--- config.mk ---
export PLATFORM = ihp-sg13g2
export DESIGN_NAME = ibus_sram_if
export DESIGN_NICKNAME = d
export VERILOG_FILES = /design/src/rtl/ibus_sram_if_pkg.sv /design/src/rtl/ibus_sram_if.sv
export SDC_FILE = /design/constraint.sdc
export NUM_CORES = 1
export LEC_CHECK = 0
export ABC_AREA = 0
export BUFFER_PORTS_ARGS = -buffer_cell sg13g2_buf_2
export CORE_MARGIN = 20
export CORE_UTILIZATION = 45
export DETAILED_ROUTE_END_ITERATION = 8
export PLACE_DENSITY = 0.79
export SYNTH_ARGS = -nofsm -noshare
export SYNTH_HDL_FRONTEND = slang
export SYNTH_SLANG_ARGS = --single-unit
--- constraint.sdc ---
create_clock -name clk -period 1.3 [get_ports clk]
set_clock_uncertainty 0.15 [all_clocks]
set_input_delay 0.195 -clock clk [delete_from_list [all_inputs] [get_ports clk]]
set_output_delay 0.195 -clock clk [all_outputs]
set_load 0.1 [all_outputs]
--- src/rtl/ibus_sram_if_pkg.sv ---
// ---------------------------------------------------------------------------
// ibus_sram_if_pkg
//   Shared widths, constants and state encoding for the instruction-side
//   SRAM bus bridge (ibus_sram_if).
//   Contents:
//     ADDR_W / DATA_W : physical address and instruction word widths
//     ZERO_WORD       : value driven on ibus_rdata when no word is delivered
//     ibs_state_e     : bridge states IDLE / ADDR / DATA / HOLD
// ---------------------------------------------------------------------------
package ibus_sram_if_pkg;

  localparam int ADDR_W = 32;
  localparam int DATA_W = 32;

  localparam logic [DATA_W-1:0] ZERO_WORD = '0;

  typedef enum logic [1:0] {
    ST_IDLE = 2'd0,  // no transaction outstanding
    ST_ADDR = 2'd1,  // request issued, waiting for address acceptance
    ST_DATA = 2'd2,  // address accepted, waiting for read data
    ST_HOLD = 2'd3   // word delivered, held while the pipeline is stalled
  } ibs_state_e;

endpackage

--- src/rtl/ibus_sram_if.sv ---
// ---------------------------------------------------------------------------
// ibus_sram_if
//   Instruction fetch bridge between the instruction MMU and a split
//   address/data SRAM-like master port. One outstanding transaction at most;
//   the fetch stage is stalled until the word arrives and the word is held
//   while the pipeline is stalled by another source.
//
//   Optional feature: define IBUS_BUF_EN to add a one-entry fetch buffer
//   {valid, tag, data} that serves repeat fetches of the last address
//   without touching the bus. Without it, ibuf_inv is unused.
//
//   Ports:
//     clk         in   1   rising-edge clock
//     resetn      in   1   asynchronous active-low reset
//     ibus_en     in   1   fetch request from the MMU
//     ibus_paddr  in   32  physical fetch address
//     ibus_rdata  out  32  fetched instruction, zero when not delivering
//     stallreq    out  1   fetch not yet satisfied
//     pl_stall    in   1   pipeline stalled elsewhere; hold delivered word
//     flush       in   1   discard the current fetch
//     ibuf_inv    in   1   invalidate the fetch buffer
//     m_req       out  1   master request
//     m_addr      out  32  master address
//     m_addr_ok   in   1   address accepted this cycle
//     m_data_ok   in   1   read data valid this cycle
//     m_rdata     in   32  read data
// ---------------------------------------------------------------------------
module ibus_sram_if
  import ibus_sram_if_pkg::*;
(
  input  logic              clk,
  input  logic              resetn,
  input  logic              ibus_en,
  input  logic [ADDR_W-1:0] ibus_paddr,
  output logic [DATA_W-1:0] ibus_rdata,
  output logic              stallreq,
  input  logic              pl_stall,
  input  logic              flush,
  input  logic              ibuf_inv,
  output logic              m_req,
  output logic [ADDR_W-1:0] m_addr,
  input  logic              m_addr_ok,
  input  logic              m_data_ok,
  input  logic [DATA_W-1:0] m_rdata
);

  ibs_state_e        r_state;
  ibs_state_e        w_state_nxt;
  logic              r_discard;
  logic [DATA_W-1:0] r_data;
  logic [ADDR_W-1:0] r_addr;

  logic              w_idle;
  logic              w_hit;
  logic [DATA_W-1:0] w_buf_data;
  logic              w_req;
  logic              w_deliver_bus;
  logic              w_deliver;
  logic              w_latch_addr;
  logic              w_cap_data;
  logic [DATA_W-1:0] w_cap_val;
  logic              w_set_discard;
  logic              w_clr_discard;
  logic              w_fill;

  assign w_idle = (r_state == ST_IDLE);

`ifdef IBUS_BUF_EN
  logic              r_buf_valid;
  logic [ADDR_W-1:0] r_buf_tag;
  logic [DATA_W-1:0] r_buf_data;

  // A flushed fetch is not served from the buffer; it is simply dropped.
  assign w_hit      = w_idle & ibus_en & ~flush & r_buf_valid & (ibus_paddr == r_buf_tag);
  assign w_buf_data = r_buf_data;

  // Invalidate has priority over a fill landing in the same cycle.
  always_ff @(posedge clk or negedge resetn) begin
    if (!resetn) begin
      r_buf_valid <= 1'b0;
      r_buf_tag   <= '0;
      r_buf_data  <= '0;
    end else begin
      if (ibuf_inv) begin
        r_buf_valid <= 1'b0;
      end else if (w_fill) begin
        r_buf_valid <= 1'b1;
      end
      if (w_fill) begin
        r_buf_tag  <= r_addr;
        r_buf_data <= m_rdata;
      end
    end
  end
`else
  logic w_unused;
  assign w_hit      = 1'b0;
  assign w_buf_data = ZERO_WORD;
  assign w_unused   = ibuf_inv | w_fill;
`endif

  // Request raised straight from IDLE, then held through ADDR until accepted.
  assign w_req         = (w_idle & ibus_en & ~flush & ~w_hit) | (r_state == ST_ADDR);
  assign w_deliver_bus = (r_state == ST_DATA) & m_data_ok & ~r_discard & ~flush;
  assign w_deliver     = (r_state == ST_HOLD) | w_deliver_bus | w_hit;

  // Outputs are forced quiet while reset is asserted, even if the MMU is
  // still presenting a fetch.
  assign m_req    = resetn & w_req;
  assign m_addr   = w_idle ? ibus_paddr : r_addr;
  assign stallreq = resetn & ibus_en & ~w_deliver;

  always_comb begin
    ibus_rdata = ZERO_WORD;
    if (r_state == ST_HOLD) begin
      ibus_rdata = r_data;
    end else if (w_deliver_bus) begin
      ibus_rdata = m_rdata;
    end else if (w_hit) begin
      ibus_rdata = w_buf_data;
    end
  end

  always_comb begin
    w_state_nxt   = r_state;
    w_latch_addr  = 1'b0;
    w_cap_data    = 1'b0;
    w_cap_val     = m_rdata;
    w_set_discard = 1'b0;
    w_clr_discard = 1'b0;
    w_fill        = 1'b0;
    case (r_state)
      ST_IDLE: begin
        if (w_hit) begin
          if (pl_stall) begin
            w_state_nxt = ST_HOLD;
            w_cap_data  = 1'b1;
            w_cap_val   = w_buf_data;
          end
        end else if (w_req) begin
          // Address is kept for the whole transaction: it drives m_addr in
          // ADDR and tags the buffer fill when the data returns.
          w_latch_addr = 1'b1;
          w_state_nxt  = m_addr_ok ? ST_DATA : ST_ADDR;
        end
      end
      ST_ADDR: begin
        if (flush) w_set_discard = 1'b1;
        if (m_addr_ok) w_state_nxt = ST_DATA;
      end
      ST_DATA: begin
        if (m_data_ok) begin
          if (r_discard || flush) begin
            w_clr_discard = 1'b1;
            w_state_nxt   = ST_IDLE;
          end else begin
            w_cap_data  = 1'b1;
            w_fill      = 1'b1;
            w_state_nxt = pl_stall ? ST_HOLD : ST_IDLE;
          end
        end else if (flush) begin
          w_set_discard = 1'b1;
        end
      end
      ST_HOLD: begin
        if (!pl_stall || flush) w_state_nxt = ST_IDLE;
      end
      default: w_state_nxt = ST_IDLE;
    endcase
  end

  always_ff @(posedge clk or negedge resetn) begin
    if (!resetn) begin
      r_state <= ST_IDLE;
    end else begin
      r_state <= w_state_nxt;
    end
  end

  always_ff @(posedge clk or negedge resetn) begin
    if (!resetn) begin
      r_discard <= 1'b0;
      r_data    <= ZERO_WORD;
      r_addr    <= '0;
    end else begin
      if (w_clr_discard) begin
        r_discard <= 1'b0;
      end else if (w_set_discard) begin
        r_discard <= 1'b1;
      end
      if (w_cap_data) r_data <= w_cap_val;
      if (w_latch_addr) r_addr <= ibus_paddr;
    end
  end

  // Read data may only return while a transaction is waiting for it.
  a_data_ok_in_data: assert property (
    @(posedge clk) disable iff (!resetn) m_data_ok |-> (r_state == ST_DATA)
  );

endmodule

==> metrics.cfg, run 1 <==
[die]
pin_count = 138
start_util_pct = 47.7
dieWidth_um = 156
rows = 29
fp.dieH_um = 156

[logic_synthesis]
synthCells = 273
synthDistinctLibCells = 22
ys_seq_area_share_pct = 54.5
syn_area_per_cell_um2 = 22.0
ys_ff_latch = 67
syn_nets = 345
yosys_warnings = 1
synth_area_um2 = 6020

[clock_tree]
cts-root-buf = buf_4
post_cts_resized = 53
cts_made_buffers = 17
cts_hold_buffers = 67
cts.sinks = 67
htree_levels = 4
clock_path_buffers = 2
postCtsSetupBuffers = 33

[placed_design]
placed_area_um2 = 10200
gp_congestion = 0.568
dpl.hpwl_mm = 13.0
portBuffers = 136

[outcome]
status = stopped before the end
error_line = [ERROR DPL-0033] detailed placement checks failed during check placement.
haltStage = 4_1_cts

metrics by stage:
stage / cells / setup slack (ns)
global placement: 445 / -0.0505
detailed placement: 445 / -0.0891
floorplan: 273 / -0.130
cells in the mapped netlist:
master    number  area (µm²)
mux2_1        96        1740
dfrbpq_1      67        3280
a22oi_1       35         380
inv_1         34         185
buf_1          7        50.8
buf_2          7        63.5
buf_8          4        94.3
nand2_1        4        29.0
a21o_1         2        25.4
and2_1         2        18.1
nand2b_1       2        18.1
nor2_1         2        14.5
o21ai_1        2        18.1
a21oi_1        1        9.07
and3_1         1        12.7
nand2_2        1        10.9
nand3_1        1        9.07
nand3b_1       1        12.7
nor2_2         1        10.9
nor2b_1        1        9.07
nor2b_2        1        12.7
nor3_1         1        9.07
cell families after synthesis:
| kind of cell | Yosys count | synth area share [%] |
|---|---|---|
| muxes | 96 | 28.9 |
| DFF | 67 | 54.5 |
| buffers and inverters | 52 | 6.54 |
| AOI/OAI and AO/OA | 40 | 7.18 |
| and+or+nand+nor | 18 | 2.77 |
==> inputs of run 2 (changes only) <==
--- a/config.mk
+++ b/config.mk
@@ -8,9 +8,9 @@
 export ABC_AREA = 0
 export BUFFER_PORTS_ARGS = -buffer_cell sg13g2_buf_2
 export CORE_MARGIN = 20
-export CORE_UTILIZATION = 45
+export CORE_UTILIZATION = 30
 export DETAILED_ROUTE_END_ITERATION = 8
-export PLACE_DENSITY = 0.79
+export PLACE_DENSITY_LB_ADDON = 0.15
 export SYNTH_ARGS = -nofsm -noshare
 export SYNTH_HDL_FRONTEND = slang
 export SYNTH_SLANG_ARGS = --single-unit
==> metrics.cfg, run 2 <==
[clock_tree]
cts.sinks = 67  ; unchanged
htree_levels = 4  ; unchanged
cts-root-buf = buf_8
cts.clk_slew.worst_paths_ns = 0.03
clock_path_buffers = 2  ; unchanged
cts_made_buffers = 17  ; unchanged
cts_tree = built
clk_latency_ns = 0.29

[sta]
hold_ws_ns = 0.0337
fin_ws_ns = -0.233
setup_viol = 65
period_minus_slack_ns = 1.53
worstMarginPinSlew_ns = 0.245
finalMaxSlewViolations = 0
drv_fanout = 1
fin_crit_sh_pct = 118
timing.fmax_ghz = 0.652
grt_setup_unrepaired = yes
relSlewSlack_pct = 90.2
final_hold_viol_count = 0

[cells_and_area]
final_common_cell = buf_16
area_delta_synth_final_pct = 110
multi_input_area_um2 = 2420
fillCellCount = 817
largestRegisters = r_addr x32, r_data x32, r_state x2
seq_area_um2 = 3290
diodes = 0
final_cell_mix = buf_16 (86), buf_2 (81), dlygate4sd3_1 (66)
drive_gt1_share_pct = 46.6
nets = 627
fin_area_um2 = 12600

[critical_path]
r2r_end = r_data[3]
path_max_fanout = 6
r2r_cells = 7
worstSetupPathType = register to output port
crit_start = r_state[1]
cp.arrival_ns = 1.19
r2r_start = r_state[1]
rrSetupSlack_ns = 0.05
end_kind = output port
crit_path_start_kind = register
cp.required_ns = 0.95

[logic_synthesis]
synth_most_common_cell = mux2_1
yosys_warnings = 1  ; unchanged
synthCells = 273  ; unchanged
synth_area_um2 = 6020  ; unchanged
synthDistinctLibCells = 22  ; unchanged
synthTopCellsByArea = dfrbpq_1 (55%), mux2_1 (29%), a22oi_1 (6.3%)
ys_ff_latch = 67  ; unchanged
synth_common_cells = mux2_1 (96), dfrbpq_1 (67), a22oi_1 (35)
synth_top_area_share_pct = 54.5  ; unchanged
ys_seq_area_share_pct = 54.5  ; unchanged
synth_area_leader_cell = dfrbpq_1
syn_area_per_cell_um2 = 22.0  ; unchanged
synth_top_flop_cell = dfrbpq_1
syn_nets = 345  ; unchanged

[routing]
num_vias = 2957
wl_mm = 15.5
dr.first_iter.drc_count = 112
viasPerCell = 5.22
drc = 0
post_drt_wl_per_cell_um = 27.4
antenna_left = 0
dr.pass1.iters = 4

[grt]
grt_usage_pct = 6.45
antenna_found_initial = 0
grt_max_degree = 17
grt.overflow.total = 0
grt_pass1_wl_mm = 24.0
grt_pass1_vias = 3372

[outcome]
status = finished with violations
violations = fanout limit, setup timing

[die]
fp.coreArea_um2 = 19200
pin_count = 138  ; unchanged
tap_cells = 0
rows = 36  ; +24%
die_area_um2 = 33000
dieWidth_um = 182  ; +17%
start_util_pct = 31.3  ; -16 points
fp.dieH_um = 182  ; +17%

[worst_hold_path]
hold_end = r_discard
hold_class = input port to register
hp-start = m_data_ok
hold_depth = 4

[placed_design]
gp_congestion = 0.541  ; -4.9%
dpl.hpwl_mm = 11.7  ; -9.9%
portBuffers = 136  ; unchanged
placed_area_um2 = 10200  ; +0.14%

[power]
switching_share_pct = 32.0
internal-power_uw = 10500
leakage_uw = 0.617
seqPwrFrac_pct = 29.2
p_per_area_nw_per_um2 = 1230
ir_worst_vdd_mv = 23.5
p_clk_share_pct = 17.0
switchingPower_uw = 4950
combPwrFrac_pct = 53.9

[run]
cap_violations = 0

==> run 2: cell counts after synthesis <==
Identical to the previous run, type by type.
==> run 2: worst max-delay path by stage <==
stage	to	slack (ns)	cells after the start
after floorplan	stallreq	-0.13	6
after global placement	ibus_rdata[13]	0.00002	6
after detailed placement	ibus_rdata[4]	-0.009	6
after CTS	ibus_rdata[26]	-0.26	7
after global routing	ibus_rdata[4]	-0.31	7
final	ibus_rdata[4]	-0.23	7
==> run 2: cell type report <==
class / instances / share of cell area [%]
Sequential cell: 67 / 26.1
Clock buffer: 17 / 5.94
Timing Repair Buffer: 281 / 45.7
Multi-Input combinational cell: 154 / 19.2
Inverter: 34 / 2.55
Clock inverter: 13 / 0.561
==> run 2: cells by family (layout without fill, tap and decap cells) <==
family / after synthesis / count (layout) / share of synthesized area (%)
buffers and inverters: 52 / 345 / 6.54
flip-flops: 67 / 67 / 54.5
AND/OR/NAND/NOR: 18 / 18 / 2.77
multiplexers: 96 / 96 / 28.9
AO/OA/AOI/OAI: 40 / 40 / 7.18
==> run 2: power by group through the flow <==
stage                     Clock, µW  Combinational, µW  Sequential [µW]
after floorplan                   0               4170             4420
after detailed placement          0               7870             4520
after global routing           2760               8620             4590
after global placement            0               7810             4500
after CTS                      2670               8320             4510
final                          2630               8330             4510
==> run 2: repair_timing <==
item,CTS,global route
cloned,0,0
pin swaps,15,11
setup buffers,17,12
resized for setup,25,7
setup endpoints to repair,66,107
hold buffers,66,0
endpoints found under the hold margin,65,0
==> run 2: per-layer routing <==
layer | vias to the layer above | routed length (µm) | GRT usage (%)
Metal2 | 1342 | 8530 | 15.9
Metal4 | 0 | 52 | 0
Metal5 | - | 0 | 0
Metal1 | 1599 | - | -
Metal3 | 16 | 6930 | 10.5
==> run 2: metrics by stage <==
| stage | instances | util, % | worst slack [ns] | power, µW | TNS [ns] |
|---|---|---|---|---|---|
| global route | 566 | 65.7 | -0.314 | 16000 | -18.21 |
| floorplan | 273 | - | -0.130 | 8590 | -0.233 |
| CTS | 555 | 64.7 | -0.261 | 15500 | -16.06 |
| detailed placement | 442 | 53.1 | -0.00880 | 12400 | -0.0311 |
| global placement | 442 | 53.1 | 0.0000209 | 12300 | 0 |
| finish | 566 | 65.7 | -0.233 | 15500 | -13.42 |
==> run 2: worst max-delay path: stages, from the launching register on <==
cell	delay, ns
dfrbpq_2	0.19
nor2b_2	0.11
and3_2	0.17
buf_8	0.10
buf_1	0.08
a22oi_1	0.10
inv_4	0.05
buf_16	0.09
Note: power is estimated with default switching activity, not from simulation.
==> inputs of run 3 (changes only) <==
--- a/config.mk
+++ b/config.mk
@@ -6,10 +6,10 @@
 export NUM_CORES = 1
 export LEC_CHECK = 0
 export ABC_AREA = 0
-export BUFFER_PORTS_ARGS = -buffer_cell sg13g2_buf_2
 export CORE_MARGIN = 20
 export CORE_UTILIZATION = 30
 export DETAILED_ROUTE_END_ITERATION = 8
+export DONT_BUFFER_PORTS = 1
 export PLACE_DENSITY_LB_ADDON = 0.15
 export SYNTH_ARGS = -nofsm -noshare
 export SYNTH_HDL_FRONTEND = slang
==> metrics.cfg, run 3 (same netlist as run 2, synthesis figures left out) <==
[routing]
post_drt_wl_per_cell_um = 33.8  ; +23%
routed-wl-metal3_mm = 7.50  ; +8.3%
dr.pass1.iters = 4  ; unchanged
antenna_left = 0  ; unchanged
wl_metal2_mm = 8.02  ; -6.0%
viasPerCell = 5.84  ; +12%
drc = 0  ; unchanged
wl_mm = 15.6  ; +0.55%
top_layer = Metal4
dr_wl_metal4_um = 71  ; +37%
dr.first_iter.drc_count = 90  ; -20%
num_vias = 2690  ; -9.0%

[critical_path]
worstSetupPathType = register to output port
r2r_end = r_addr[5]
crit_family = buffers and inverters
end_kind = output port
r2r_cells = 9  ; +2
cpMaxStageDelayCell = dfrbpq_2
crit_chain = nor2b_2, and3_2, buf_8, buf_8, a22oi_1, inv_4
crit_buf_inv = 3  ; -1
r2r_start = r_state[1]
crit_top_cell = buf_8
cp.required_ns = 0.95  ; about the same
max_stage_delay_ns = 0.19  ; about the same
crit_path_start_kind = register
rrSetupSlack_ns = 0  ; -0.05 ns
cp.arrival_ns = 1.19  ; about the same
path_max_fanout = 7  ; +1

[placed_design]
dp_cells = 336  ; -24%
dpl.hpwl_mm = 10.5  ; -10%
post-place-ws_ns = 0.00654  ; +0.0153 ns
gp_congestion = 0.549  ; +1.6%
portBuffers = 0  ; -100%
placed_area_um2 = 8430  ; -17%

[die]
pin_count = 138  ; unchanged
dieWidth_um = 182  ; unchanged
rows = 36  ; unchanged
fp.coreArea_um2 = 19200  ; unchanged
fp.dieH_um = 182  ; unchanged
die_area_um2 = 33000  ; unchanged
start_util_pct = 31.3  ; unchanged
tap_cells = 0  ; unchanged

[cells_and_area]
drive_gt1_share_pct = 37.5  ; -9.1 points
diodes = 0  ; unchanged
fin_area_um2 = 11200  ; -11%
fillCellCount = 891  ; +9.1%
largestRegisters = r_addr x32, r_data x32, r_state x2
seq_area_um2 = 3290  ; about the same
final_common_cell = buf_16
area_delta_synth_final_pct = 86.1
final_cell_mix = buf_16 (71), dlygate4sd3_1 (69), mux2_1 (66)
multi_input_area_um2 = 2410  ; about the same
final_cell_count_no_fill = 461  ; -19%
nets = 522  ; -17%

[grt]
grt_pass1_wl_mm = 23.1  ; -3.6%
grt.overflow.total = 0  ; unchanged
antenna_found_initial = 0  ; unchanged
grt_max_degree = 70  ; +53
grt_pass1_vias = 3034  ; -10%
grt_usage_pct = 6.43  ; -0.021 points

[sta]
timing.fmax_ghz = 0.650  ; -0.41%
final_hold_viol_count = 67  ; +67
setup_viol = 67  ; +3.1%
fin_crit_sh_pct = 118  ; +0.48 points
fin_ws_ns = -0.240  ; -0.00624 ns
grt_setup_unrepaired = yes
finalMaxSlewViolations = 0  ; unchanged
hold_ws_ns = -0.142  ; -0.175 ns
drv_fanout = 1  ; unchanged
period_minus_slack_ns = 1.54  ; +0.00624 ns
relSlewSlack_pct = 93.3  ; +3.1 points
worstMarginPinSlew_ns = 0.168  ; -0.0766 ns

[clock_tree]
clock_path_buffers = 2  ; unchanged
cts_made_buffers = 17  ; unchanged
clk_latency_ns = 0.29  ; about the same
htree_levels = 4  ; unchanged
cts_hold_buffers = 69  ; +4.5%
cts.sinks = 67  ; unchanged
cts-root-buf = buf_8
cts.clk_slew.worst_paths_ns = 0.03  ; about the same
cts_tree = built

[outcome]
violations = hold timing, fanout limit, setup timing
status = finished with violations

[run]
cap_violations = 0  ; unchanged

[power]
leakage_uw = 0.672  ; +8.9%
ir_worst_vdd_mv = 11.4  ; -52%
p_per_area_nw_per_um2 = 1360  ; +11%

[worst_hold_path]
hold_class = input port to async pin

[run 3: metrics by stage]
step                utilization, %  power [µW]  setup TNS, ns  hold slack [ns]
floorplan                        -        8590         -0.233            0.124
global placement              43.9       11600       -0.00385            0.145
detailed placement            43.9       11700              0            0.151
CTS                           56.6       15000         -14.03           -0.121
global route                  58.3       15700         -17.99           -0.148
finish                        58.3       15200         -12.94           -0.142
[run 3: routing by layer]
layer | vias up | global-route usage [%]
Metal1 | 1390 | -
Metal2 | 1282 | 15.1
Metal3 | 18 | 11.0
Metal4 | 0 | 0
Metal5 | - | 0
[run 3: what timing repair did]
item                                    in CTS  in global routing
gates resized for setup                     38                 20
setup buffers                               16                 11
endpoints found under the hold margin      134                 67
endpoints found under the setup margin      66                 97
pin swaps                                   22                 14
[run 3: area by class of cell]
type                    count  share of cell area [%]
multi-input cells         154                    21.6
repair buffers            176                    38.9
inverters                  34                    2.84
clock buffers              17                    6.69
clock inverters            13                   0.632
flip-flops and latches     67                    29.4
[run 3: worst register-to-register path, stage delays in order, from the launching register on]
cell and delay (ns):
dfrbpq_2 0.19, buf_1 0.07, nor2_2 0.09, buf_8 0.13, buf_8 0.08, buf_1 0.07
nand2_2 0.07, buf_8 0.11, buf_16 0.09, mux2_1 0.14
[run 3: worst max-delay path by stage]
| stage | slack [ns] | startpoint | cells past startpoint | to |
|---|---|---|---|---|
| after floorplan | -0.13 | r_state[1] | 6 | stallreq |
| after global placement | -0.004 | r_state[1] | 7 | ibus_rdata[29] |
| after detailed placement | 0.007 | r_state[1] | 7 | ibus_rdata[29] |
| after CTS | -0.25 | r_state[1] | 6 | ibus_rdata[7] |
| after global routing | -0.31 | r_state[1] | 6 | ibus_rdata[7] |
| final | -0.24 | r_state[1] | 6 | ibus_rdata[7] |
[run 3: report_power, final]
group / switching [µW] / internal, µW
clock network: 765 / 1870
registers: 332 / 4180
logic: 3780 / 4310
total: 4880 / 10400
==> inputs of run 4 (changes only) <==
--- a/config.mk
+++ b/config.mk
@@ -7,7 +7,7 @@
 export LEC_CHECK = 0
 export ABC_AREA = 0
 export CORE_MARGIN = 20
-export CORE_UTILIZATION = 30
+export CORE_UTILIZATION = 40
 export DETAILED_ROUTE_END_ITERATION = 8
 export DONT_BUFFER_PORTS = 1
 export PLACE_DENSITY_LB_ADDON = 0.15
==> metrics.cfg, run 4 (same netlist as run 2, synthesis figures left out) <==
[critical_path]
r2r_cells = 7  ; -2
r2r_end = r_data[0]
r2r_start = r_state[1]
rrSetupSlack_ns = 0.04  ; +0.04 ns
crit_family = buffers and inverters
crit_buf_inv = 3  ; unchanged
worstSetupPathType = register to output port
crit_chain = nor2b_2, and3_2, buf_8, buf_16, a22oi_1, inv_4
crit_path_start_kind = register
cp.arrival_ns = 1.28  ; +0.09 ns
path_max_fanout = 8  ; +1
cpMaxStageDelayCell = and3_2
cp.required_ns = 0.95  ; about the same
end_kind = output port
max_stage_delay_ns = 0.20  ; about the same

[die]
dieWidth_um = 163  ; -10%
start_util_pct = 42.0  ; +11 points
tap_cells = 0  ; unchanged
fp.coreArea_um2 = 14300  ; -25%
rows = 31  ; -14%
fp.dieH_um = 163  ; -10%
die_area_um2 = 26500  ; -20%
pin_count = 138  ; unchanged

[cells_and_area]
final_cell_mix = dlygate4sd3_1 (72), mux2_1 (66), dfrbpq_1 (65)
final_common_cell = dlygate4sd3_1
nets = 536  ; +2.7%
largestRegisters = r_addr x32, r_data x32, r_state x2
final_cell_count_no_fill = 475  ; +3.0%
diodes = 0  ; unchanged
drive_gt1_share_pct = 35.6  ; -1.9 points
fillCellCount = 508  ; -43%
area_delta_synth_final_pct = 80.0
fin_area_um2 = 10800  ; -3.3%

[power]
p_per_area_nw_per_um2 = 1300  ; -4.6%
power_uw = 14100  ; -7.8%
leakage_uw = 0.383  ; -43%
ir_worst_vdd_mv = 15.1  ; +33%

[routing]
dr.pass1.iters = 4  ; unchanged
dr.first_iter.drc_count = 111  ; +23%
drc = 0  ; unchanged
num_vias = 2812  ; +4.5%
antenna_left = 0  ; unchanged
dr_wl_metal4_um = 171  ; +140%
post_drt_wl_per_cell_um = 32.9  ; -2.7%
viasPerCell = 5.92  ; +1.5%
top_layer = Metal4
wl_mm = 15.6  ; +0.26%
routed-wl-metal3_mm = 6.98  ; -7.0%
wl_metal2_mm = 8.49  ; +5.9%

[sta]
grt_setup_unrepaired = yes
finalMaxSlewViolations = 0  ; unchanged
drv_fanout = 1  ; unchanged
setup_viol = 66  ; -1.5%
timing.fmax_ghz = 0.617  ; -5.0%
period_minus_slack_ns = 1.62  ; +0.0810 ns
final_hold_viol_count = 67  ; unchanged
fin_crit_sh_pct = 125  ; +6.2 points
hold_ws_ns = -0.180  ; -0.0383 ns
fin_ws_ns = -0.321  ; -0.0810 ns
worstMarginPinSlew_ns = 0.186  ; +0.0182 ns
setup_tns_ns = -16.82  ; -3.88 ns
relSlewSlack_pct = 92.6  ; -0.72 points

[placed_design]
dp_cells = 343  ; +2.1%
portBuffers = 0  ; unchanged
placed_area_um2 = 8470  ; +0.56%
dpl.hpwl_mm = 10.2  ; -2.6%
gp_congestion = 0.555  ; +1.1%

[grt]
grt_pass1_vias = 2986  ; -1.6%
grt_pass1_wl_mm = 22.8  ; -1.3%
antenna_found_initial = 0  ; unchanged
grt_usage_pct = 7.94  ; +1.5 points
grt_max_degree = 70  ; unchanged
grt.overflow.total = 0  ; unchanged

[outcome]
status = finished with violations
violations = hold timing, fanout limit, setup timing

[worst_hold_path]
hold_class = input port to async pin

[clock_tree]
cts_tree = built
cts_made_buffers = 17  ; unchanged
clk_latency_ns = 0.33  ; +0.04 ns
cts-root-buf = buf_4
cts.sinks = 67  ; unchanged
cts.clk_slew.worst_paths_ns = 0.03  ; about the same
htree_levels = 4  ; unchanged
clock_path_buffers = 2  ; unchanged

[run]
cap_violations = 0  ; unchanged

-- run 4: cell types whose count changed in the layout (fill, tap and decap cells not counted), sizes merged --
cell         before  now
buf             124  135
dlygate4sd3      69   72
-- run 4: per-stage QoR --
| step | util (%) | setup slack [ns] |
|---|---|---|
| 6_report | 75.5 | -0.321 |
| 4_1_cts | 73.9 | -0.339 |
| 3_5_place_dp | 59.1 | -0.0206 |
| 2_1_floorplan | - | -0.130 |
| 3_3_place_gp | 59.1 | -0.0160 |
| 5_1_grt | 75.5 | -0.390 |
-- run 4: worst max path at each step --
stage                          start              to  slack (ns)  cells past startpoint
after floorplan           r_state[1]        stallreq       -0.13                      6
after detailed placement   r_discard  ibus_rdata[22]       -0.02                      7
final                     r_state[1]   ibus_rdata[8]       -0.32                      6
after global placement    r_state[1]   ibus_rdata[0]       -0.02                      7
after CTS                 r_state[1]  ibus_rdata[14]       -0.34                      6
after global routing      r_state[1]  ibus_rdata[14]       -0.39                      6
-- run 4: what timing repair did --
item / in CTS / in global routing
endpoints found under the hold margin: 134 / 68
pin swaps: 19 / 12
resized for setup: 34 / 19
endpoints found under the setup margin: 66 / 98
setup buffers: 19 / 13
hold buffers: 72 / 1
-- run 4: power breakdown --
part           switching, µW  internal, µW  total (µW)
Sequential               346          4170        4520
Clock                    595           955        1550
Combinational           3780          4200        7990
Total                   4720          9330       14100
-- run 4: metal layers --
layer | vias up | global-route usage (%)
Metal5 | - | 0
Metal4 | 0 | 0
Metal3 | 40 | 12.8
Metal2 | 1358 | 19.7
Metal1 | 1414 | -
-- run 4: layout make-up --
type                    count  area, µm²  area share, %
inverters                  34        321           2.97
repair buffers            190       4350           40.1
multi-input cells         154       2410           22.3
flip-flops and latches     67       3290           30.3
clock inverters            13       70.8          0.653
clock buffers              17        392           3.62
